## src/rtl/fila_pkg.sv

```systemverilog
// Shared types and sizes for the serial-to-parallel front end of the 8x8-bit FIFO.
package fila_pkg;

    localparam int WORD_W      = 8;
    localparam int QUEUE_DEPTH = 8;

    typedef enum logic [1:0] {
        COLLECT,
        PARITY,
        READY
    } deser_state_t;

endpackage

```

## src/rtl/deserializador_if.sv

```systemverilog
// Serial-in / word-out bundle between a bit source, deserializador and its consumer (FIFO enqueue side).
interface deserializador_if #(
    parameter int WIDTH  = fila_pkg::WORD_W,
    parameter int DROP_W = 4
);

    logic              data_in;
    logic              write_in;
    logic              ack_in;
    logic [WIDTH-1:0]  data_out;
    logic              data_ready;
    logic              status_out;
    logic [DROP_W-1:0] drop_cnt_out;
    logic              parity_err_out;

    modport master (
        output data_in, write_in, ack_in,
        input  data_out, data_ready, status_out, drop_cnt_out, parity_err_out
    );

    modport slave (
        input  data_in, write_in, ack_in,
        output data_out, data_ready, status_out, drop_cnt_out, parity_err_out
    );

endinterface

```

## src/rtl/deserializador_sat_counter.sv

```systemverilog
// Saturating up-counter: increments on inc, sticks at all-ones, cleared only by async reset.
module sat_counter #(
    parameter int W = 4
) (
    input  logic         clock_10KHz,
    input  logic         reset,
    input  logic         inc,
    output logic [W-1:0] count
);

    always_ff @(posedge clock_10KHz or posedge reset) begin
        if (reset) begin
            count <= '0;
        end else if (inc && (count != '1)) begin
            count <= count + 1'b1;
        end
    end

endmodule

```

## src/rtl/deserializador.sv

```systemverilog
// Collects WIDTH serial bits (MSB first) into a word and holds it until acknowledged.
// Optional even-parity check after the data bits when DESER_PARITY_EN is defined.
module deserializador
    import fila_pkg::*;
#(
    parameter int WIDTH  = WORD_W,
    parameter int DROP_W = 4
) (
    input  logic            clock_10KHz,
    input  logic            reset,
    deserializador_if.slave bus
);

    localparam int CNT_W = $clog2(WIDTH) + 1;

    deser_state_t     state, next_state;
    logic [CNT_W-1:0] bit_cnt;
    // The top bit of the shift register is never read: it falls straight into data_out.
    logic [WIDTH-2:0] shreg;
    logic [WIDTH-1:0] word;
    logic             accept;
    logic             last_bit;
    logic             drop;
    logic             parity_bad;

    assign accept   = (state == COLLECT) && bus.write_in;
    assign last_bit = accept && (bit_cnt == CNT_W'(WIDTH - 1));
    assign drop     = (state == READY) && bus.write_in;

    always_comb begin
        next_state = state;
        parity_bad = 1'b0;
        case (state)
            COLLECT: begin
                if (last_bit) begin
`ifdef DESER_PARITY_EN
                    next_state = PARITY;
`else
                    next_state = READY;
`endif
                end
            end
`ifdef DESER_PARITY_EN
            PARITY: begin
                if (bus.write_in) begin
                    parity_bad = (bus.data_in != ^word);
                    next_state = parity_bad ? COLLECT : READY;
                end
            end
`endif
            READY: begin
                if (bus.ack_in) begin
                    next_state = COLLECT;
                end
            end
            default: next_state = COLLECT;
        endcase
    end

    always_ff @(posedge clock_10KHz or posedge reset) begin
        if (reset) begin
            state <= COLLECT;
        end else begin
            state <= next_state;
        end
    end

    always_ff @(posedge clock_10KHz or posedge reset) begin
        if (reset) begin
            bit_cnt <= '0;
            shreg   <= '0;
            word    <= '0;
        end else if (accept) begin
            shreg <= {shreg[WIDTH-3:0], bus.data_in};
            if (last_bit) begin
                word    <= {shreg, bus.data_in};
                bit_cnt <= '0;
            end else begin
                bit_cnt <= bit_cnt + 1'b1;
            end
        end
    end

`ifdef DESER_PARITY_EN
    logic parity_err;

    always_ff @(posedge clock_10KHz or posedge reset) begin
        if (reset) begin
            parity_err <= 1'b0;
        end else begin
            parity_err <= parity_bad;
        end
    end

    assign bus.parity_err_out = parity_err;
`else
    assign bus.parity_err_out = parity_bad;
`endif

    sat_counter #(.W(DROP_W)) u_drop_cnt (
        .clock_10KHz (clock_10KHz),
        .reset       (reset),
        .inc         (drop),
        .count       (bus.drop_cnt_out)
    );

    assign bus.data_out   = word;
    assign bus.data_ready = (state == READY);
    assign bus.status_out = (state == READY);

endmodule

```

## src/flat_wrapper.sv

```systemverilog
// flat-port wrapper written by rule: the top's interface ports become plain ports
module deserializador_flat import fila_pkg::*;
#(
    parameter int WIDTH  = WORD_W,
    parameter int DROP_W = 4
)
  (clock_10KHz, reset, bus_data_in, bus_write_in, bus_ack_in, bus_data_out, bus_data_ready, bus_status_out, bus_drop_cnt_out, bus_parity_err_out);
  deserializador_if #(.WIDTH(WIDTH), .DROP_W(DROP_W)) bus_i ();
  input  logic clock_10KHz;
  input  logic reset;
  input wire logic [$bits(bus_i.data_in)-1:0] bus_data_in;
  input wire logic [$bits(bus_i.write_in)-1:0] bus_write_in;
  input wire logic [$bits(bus_i.ack_in)-1:0] bus_ack_in;
  output wire logic [$bits(bus_i.data_out)-1:0] bus_data_out;
  output wire logic [$bits(bus_i.data_ready)-1:0] bus_data_ready;
  output wire logic [$bits(bus_i.status_out)-1:0] bus_status_out;
  output wire logic [$bits(bus_i.drop_cnt_out)-1:0] bus_drop_cnt_out;
  output wire logic [$bits(bus_i.parity_err_out)-1:0] bus_parity_err_out;
  assign bus_i.data_in = bus_data_in;
  assign bus_i.write_in = bus_write_in;
  assign bus_i.ack_in = bus_ack_in;
  assign bus_data_out = bus_i.data_out;
  assign bus_data_ready = bus_i.data_ready;
  assign bus_status_out = bus_i.status_out;
  assign bus_drop_cnt_out = bus_i.drop_cnt_out;
  assign bus_parity_err_out = bus_i.parity_err_out;
  deserializador #(.WIDTH(WIDTH), .DROP_W(DROP_W)) u_core (.clock_10KHz(clock_10KHz), .reset(reset), .bus(bus_i));
endmodule
```

## config.mk

```make
export PLATFORM = ihp-sg13g2
export DESIGN_NAME = deserializador_flat
export DESIGN_NICKNAME = d
export VERILOG_FILES = /design/src/rtl/fila_pkg.sv /design/src/rtl/deserializador_if.sv /design/src/rtl/deserializador_sat_counter.sv /design/src/rtl/deserializador.sv /design/src/flat_wrapper.sv
export SDC_FILE = /design/constraint.sdc
export NUM_CORES = 1
export LEC_CHECK = 0
export BUFFER_PORTS_ARGS = -buffer_cell sg13g2_buf_2
export CORE_ASPECT_RATIO = 1.5
export CORE_MARGIN = 24
export CORE_UTILIZATION = 30
export DETAILED_ROUTE_END_ITERATION = 12
export GPL_ROUTABILITY_DRIVEN = 0
export GPL_TIMING_DRIVEN = 0
export SLEW_MARGIN = 20
export SYNTH_ARGS = -nofsm -noshare
export SYNTH_HDL_FRONTEND = slang
export SYNTH_HIERARCHICAL = 1
export SYNTH_SLANG_ARGS = --single-unit
export TNS_END_PERCENT = 1
```

## constraint.sdc

```tcl
create_clock -name clock_10KHz -period 1.45 [get_ports clock_10KHz]
set_clock_uncertainty 0.15 [all_clocks]
set_input_delay 0 -clock clock_10KHz [delete_from_list [all_inputs] [get_ports clock_10KHz]]
set_output_delay 0 -clock clock_10KHz [all_outputs]
set_load 0.1 [all_outputs]
```

Word-level counts from Yosys, hierarchy flattened. Index checks and enable logic that the tools add are counted.

Memories: 0. Output and inout bits: 15. Word-level logic and storage cells: 23. Input bits: 5. Register bits after elaboration: 25. ROM bits: 0. Bits in writable memories: 0. Latch bits: 0.

Divide/modulo/power cells: 0. Shift-type cells: 0. Order comparisons: 0. Equality and inequality tests: 5. Mux-type cells: 4. Reduce and logical (&&, ||, !) cells: 7. Bitwise operators: 0. $add $sub $neg: 2. Multiply operators: 0.

Operators by type and width (number): $add A4 B1 Y4 const B (2); $eq A4 B3 Y1 const B (1); $logic_and A1 B1 Y1 (4); $mux W2 (2); $mux W4 (1); $ne A4 B4 Y1 const B (1); $pmux W2 S2 (1); $reduce_and A2 Y1 (2); $eq A2 B2 Y1 const B (1); $logic_not A2 Y1 (1); $ne A2 B1 Y1 const B (1); $ne A2 B2 Y1 const B (1).

Longest topological paths before layout.
Depth in word-level cells: 5. Depth in mapped cells: 4. Gate-level depth less buffers: 4.

Hierarchy. The synthesis kept the hierarchy.

Modules (own cells, without submodules): deserializador (instances 1, sequential area each 979.8 µm², cells an instance 55, area each 1446.1 µm²); sat_counter (instances 1, sequential area each 196.0 µm², cells an instance 17, area each 312.1 µm²).

Worst setup path after synthesis. No wires, ideal clock.

Kind: register to register. From: register u_core.state[1]. To: register u_core.word[0], in the netlist u_core/bus.data_out[0]. Setup time: 0.126 ns. Path slack: -0.066 ns. Arrival: 1.240 ns. Stages on the path, launching flop included: 5. Data required time: 1.174 ns. Path through: dfrbpq_1 -> nand2b_1 -> buf_4 -> nor4_2 -> mux2_1.

Longest elaborated chain between the ends: 4.

RTL lines: start: declaration (RTL line deserializador.sv:16) `deser_state_t state, next_state;`; start signal: assignment (RTL line deserializador.sv:64) `state <= next_state;`; $logic_not A2 Y1 (*) (RTL line deserializador.sv:26) `assign accept = (state == COLLECT) && bus.write_in;`; $logic_and A1 B1 Y1 (*) (RTL line deserializador.sv:26); $logic_and A1 B1 Y1 (RTL line deserializador.sv:27) `assign last_bit = accept && (bit_cnt == CNT_W'(WIDTH - 1));`; $reduce_and A2 Y1 (no source line) (*); end signal: assignment (RTL line deserializador.sv:76) `word <= {shreg, bus.data_in};`; end: declaration (RTL line deserializador.sv:20) `logic [WIDTH-1:0] word;`.

Mark *: on every way between the ends. The rest lies on a longest branch, timed or not. A chain may end at the register's enable or synchronous reset.

Final worst setup path.
From: input bus_write_in. To: register u_core.word[0], in the netlist u_core/bus.data_out[0].

Longest elaborated chain between the ends: 3.

RTL lines: start: declaration (RTL line flat_wrapper.sv:12) `input wire logic [$bits(bus_i.write_in)-1:0] bus_write_in;`; $logic_and A1 B1 Y1 (*) (RTL line deserializador.sv:26); $logic_and A1 B1 Y1 (RTL line deserializador.sv:27); $reduce_and A2 Y1 (no source line) (*).

Marked as above.

==> run_results.csv <==
group,metric,value,unit
status,status,"finished clean",
critical_path,cp_num_buf_inv,4,
cts,htreeDepth,2,
drt,drtAntennaViolNets,0,
place,dp_slack,0.1573,ns
sta,fin_tns_setup,0,ns
floorplan,taps,0,
sta,fmaxAchievable,776.5,MHz
drt,vias,581,
sta,rsz0062_at_grt,"false",
critical_path,crit_path_max_incr_delay,0.35,ns
cts,clkTransAtPathRegs,0.05,ns
final_layout,final_nets,110,
critical_path,crit_chain,"dlygate4sd3_1 > buf_2 > nand2b_1 > buf_4 > nor4_2 > buf_1 > mux2_1",
critical_path,critPathKind,"input pin to flop",
power_and_ir_drop,clock_power_share,10.8,%
power_and_ir_drop,peakVddDrop,3.524,mV
critical_path,critPathLaunch,"bus_write_in",
global_route,grt_pass1_vias,648,
min_path,min_from,"u_core/bit_cnt[2]",
critical_path,crit_path_end_kind,"flop",
drt,post_drt_wl_per_cell,25.92,um
power_and_ir_drop,p_leak,0.2318,uW
floorplan,core-area,0.005661,mm^2
cts,postCtsSetupBuffers,0,
power_and_ir_drop,combPwrFrac,36.3,%
critical_path,cp_num_cells,7,
critical_path,crit_family,"buffers and inverters",
sta,period_needed,1.288,ns
floorplan,initial_core_util,31.06,%
global_route,grt_max_degree,9,
drt,drtIter0Drc,20,
cts,clkSinkCount,24,
critical_path,cp-start-kind,"input pin",
critical_path,reg2regPathDepth,5,
final_layout,regArea,0.001178,mm^2
yosys,synth.distinct_cells,18,
drt,drt_wl_total,2747,um
global_route,grt_overflow,0,
place,hpwl,2125,um
yosys,yosys_register_bits,24,
final_layout,drive_above_1_share,25.47,%
final_layout,num-fill-cells,362,
final_layout,insertedDiodeCount,0,
critical_path,r2r_start,"u_core/state[1]",
cts,clk_path_buf_depth,2,
critical_path,r2r-end,"u_core/bus.data_out[0]",
cts,cts.repair.resized,0,
power_and_ir_drop,switching_share,35.16,%
drt,drc,0,
power_and_ir_drop,p_sw,933.9,uW
sta,finalCritPeriodShare,88.82,%
floorplan,dieWidth,110.5,um
sta,slew_headroom,90.94,%
min_path,min_path_type,"flop to flop",
yosys,synthCells,72,
critical_path,worst_ep_required_time,1.37,ns
power_and_ir_drop,p_per_area,1258,mW/mm^2
cts,cts_tree,"built",
critical_path,setup.worst_path.end,"u_core/bus.data_out[0]",
final_layout,area_growth_syn_to_layout,20.12,%
sta,drv_fanout,0,
sta,tightest_slew,0.2272,ns
power_and_ir_drop,p_seq_share,52.9,%
critical_path,reg2reg_slack,0.17,ns
floorplan,rows,24,
drt,viasPerCell,5.481,
sta,hold_violations,0,
sta,worst_slack,0.1622,ns
global_route,antenna_found_initial,0,
yosys,synth_nets,77,
drt,dr.pass1.iters,4,
floorplan,ios,20,
power_and_ir_drop,power.internal,1722,uW
final_layout,multiInputGateArea,513.5,um^2
sta,finalSetupViolCount,0,
sta,maxSlewViolCount,0,
cts,cts_hold_buf,4,
place,portBuffers,18,
critical_path,crit_fanout,8,
cts,numCtsBuffers,5,
cts,clk_latency,0.19,ns
floorplan,die_y,141.8,um
yosys,yosysWarnings,5,
global_route,grt_pass1_wl,4406,um
critical_path,cp_slowest_cell,"dlygate4sd3_1",
yosys,avgSynthCellArea,24.42,um^2
job,maxCapViolations,0,
global_route,grt_use_total,2.664,%
floorplan,die-area,0.01567,mm^2
cts,clockRootBuffer,"buf_4",
critical_path,critPathArrivalTime,1.21,ns
yosys,synth_area,0.001758,mm^2
yosys,yosysSeqAreaShare,66.87,%
[worst min path at each step]
stage	endpoint	slack (ns)	cells past startpoint
6_report	u_core/bit_cnt[3]	0.12	1
5_1_grt	u_core/bit_cnt[3]	0.15	1
4_1_cts	u_core/bit_cnt[3]	0.13	1
3_5_place_dp	u_core/state[1]	0.05	3
3_3_place_gp	u_core/state[1]	0.05	3
2_1_floorplan	u_core/shreg[0]	-0.02	1
[synth_stat cells, drive strengths merged]
master / instances / area share [%]
dfrbpq: 24 / 67
mux2: 16 / 17
inv: 6 / 1.9
a21oi: 3 / 1.5
buf: 3 / 1.7
nand2b: 3 / 1.5
xnor2: 3 / 2.5
and2: 2 / 1.0
nand2: 2 / 0.83
nand3: 2 / 1.0
nor2: 2 / 0.83
o21ai: 2 / 1.0
nor2b: 1 / 0.52
nor3: 1 / 0.52
nor4: 1 / 1.2
tielo: 1 / 0.41
[metal layers]
| metal | wire length (um) | part of all wire (%) | track usage [%] | vias to the layer above |
|---|---|---|---|---|
| Metal5 | 0 | 0 | 0 | - |
| Metal4 | 8 | 0.29 | 0 | 0 |
| Metal2 | 1551 | 56 | 6.854 | 255 |
| Metal3 | 1187 | 43 | 4.149 | 2 |
| Metal1 | - | - | - | 324 |
[state kept, by name, summed over array words and instances (netlist names)]
register                 count
u_core/bus.data_out          8
u_core/u_drop_cnt/count      4
u_core/bit_cnt               4
u_core/state                 1
u_core/shreg                 7
[stage by stage]
step / cells / hold slack, ns / area (um^2) / utilization [%] / power (uW)
2_1_floorplan: 72 / -0.02081 / 1760 / - / 2182
3_3_place_gp: 90 / 0.04805 / 1923 / 33.97 / 2365
3_5_place_dp: 94 / 0.05028 / 1952 / 34.49 / 2387
4_1_cts: 106 / 0.1304 / 2112 / 37.31 / 2682
5_1_grt: 106 / 0.1471 / 2112 / 37.31 / 2783
6_report: 106 / 0.1234 / 2112 / 37.31 / 2656
[placed cells by master, fill, tap and decap left out]
cell type / instances
a21oi_1: 3
and2_1: 2
buf_1: 9
buf_2: 18
buf_4: 6
dfrbpq_1: 23
dfrbpq_2: 1
dlygate4sd3_1: 4
inv_1: 6
mux2_1: 15
mux2_2: 1
nand2_1: 2
nand2b_1: 3
nand3_1: 2
nor2_1: 2
nor2b_1: 1
nor3_1: 1
nor4_2: 1
o21ai_1: 2
tielo: 1
xnor2_1: 3
[worst reg2reg max path, stage by stage (launching register included)]
cell,delay (ns)
dfrbpq_2,0.20
nand2b_1,0.10
buf_4,0.11
nor4_2,0.15
buf_1,0.25
mux2_1,0.21
[power by group through the flow]
stage,sequential (uW),clock (uW),combinational (uW)
global route,1430,328,1020
floorplan,1880,0,304
CTS,1410,296,976
finish,1410,287,963
detailed placement,1420,0,967
global placement,1410,0,953
[cells by family after synthesis]
group                     share of synthesized area (%)
DFF                                               66.87
other                                            0.4128
xor gates and xnor gates                          2.477
muxes                                             16.62
buffers and inverters                             3.509
AOI/OAI and AO/OA                                 2.580
and+or+nand+nor                                   7.534
[cell type report]
| cell class | count | share of cell area, % |
|---|---|---|
| flip-flops and latches | 24 | 55.76 |
| multi-input cells | 38 | 24.31 |
| repair buffers | 26 | 12.20 |
| clock buffers | 8 | 4.467 |
| inverters | 6 | 1.546 |
| plain buffers | 3 | 1.375 |
| tie cells | 1 | 0.3436 |
Note: power is estimated with default switching activity, not from simulation.
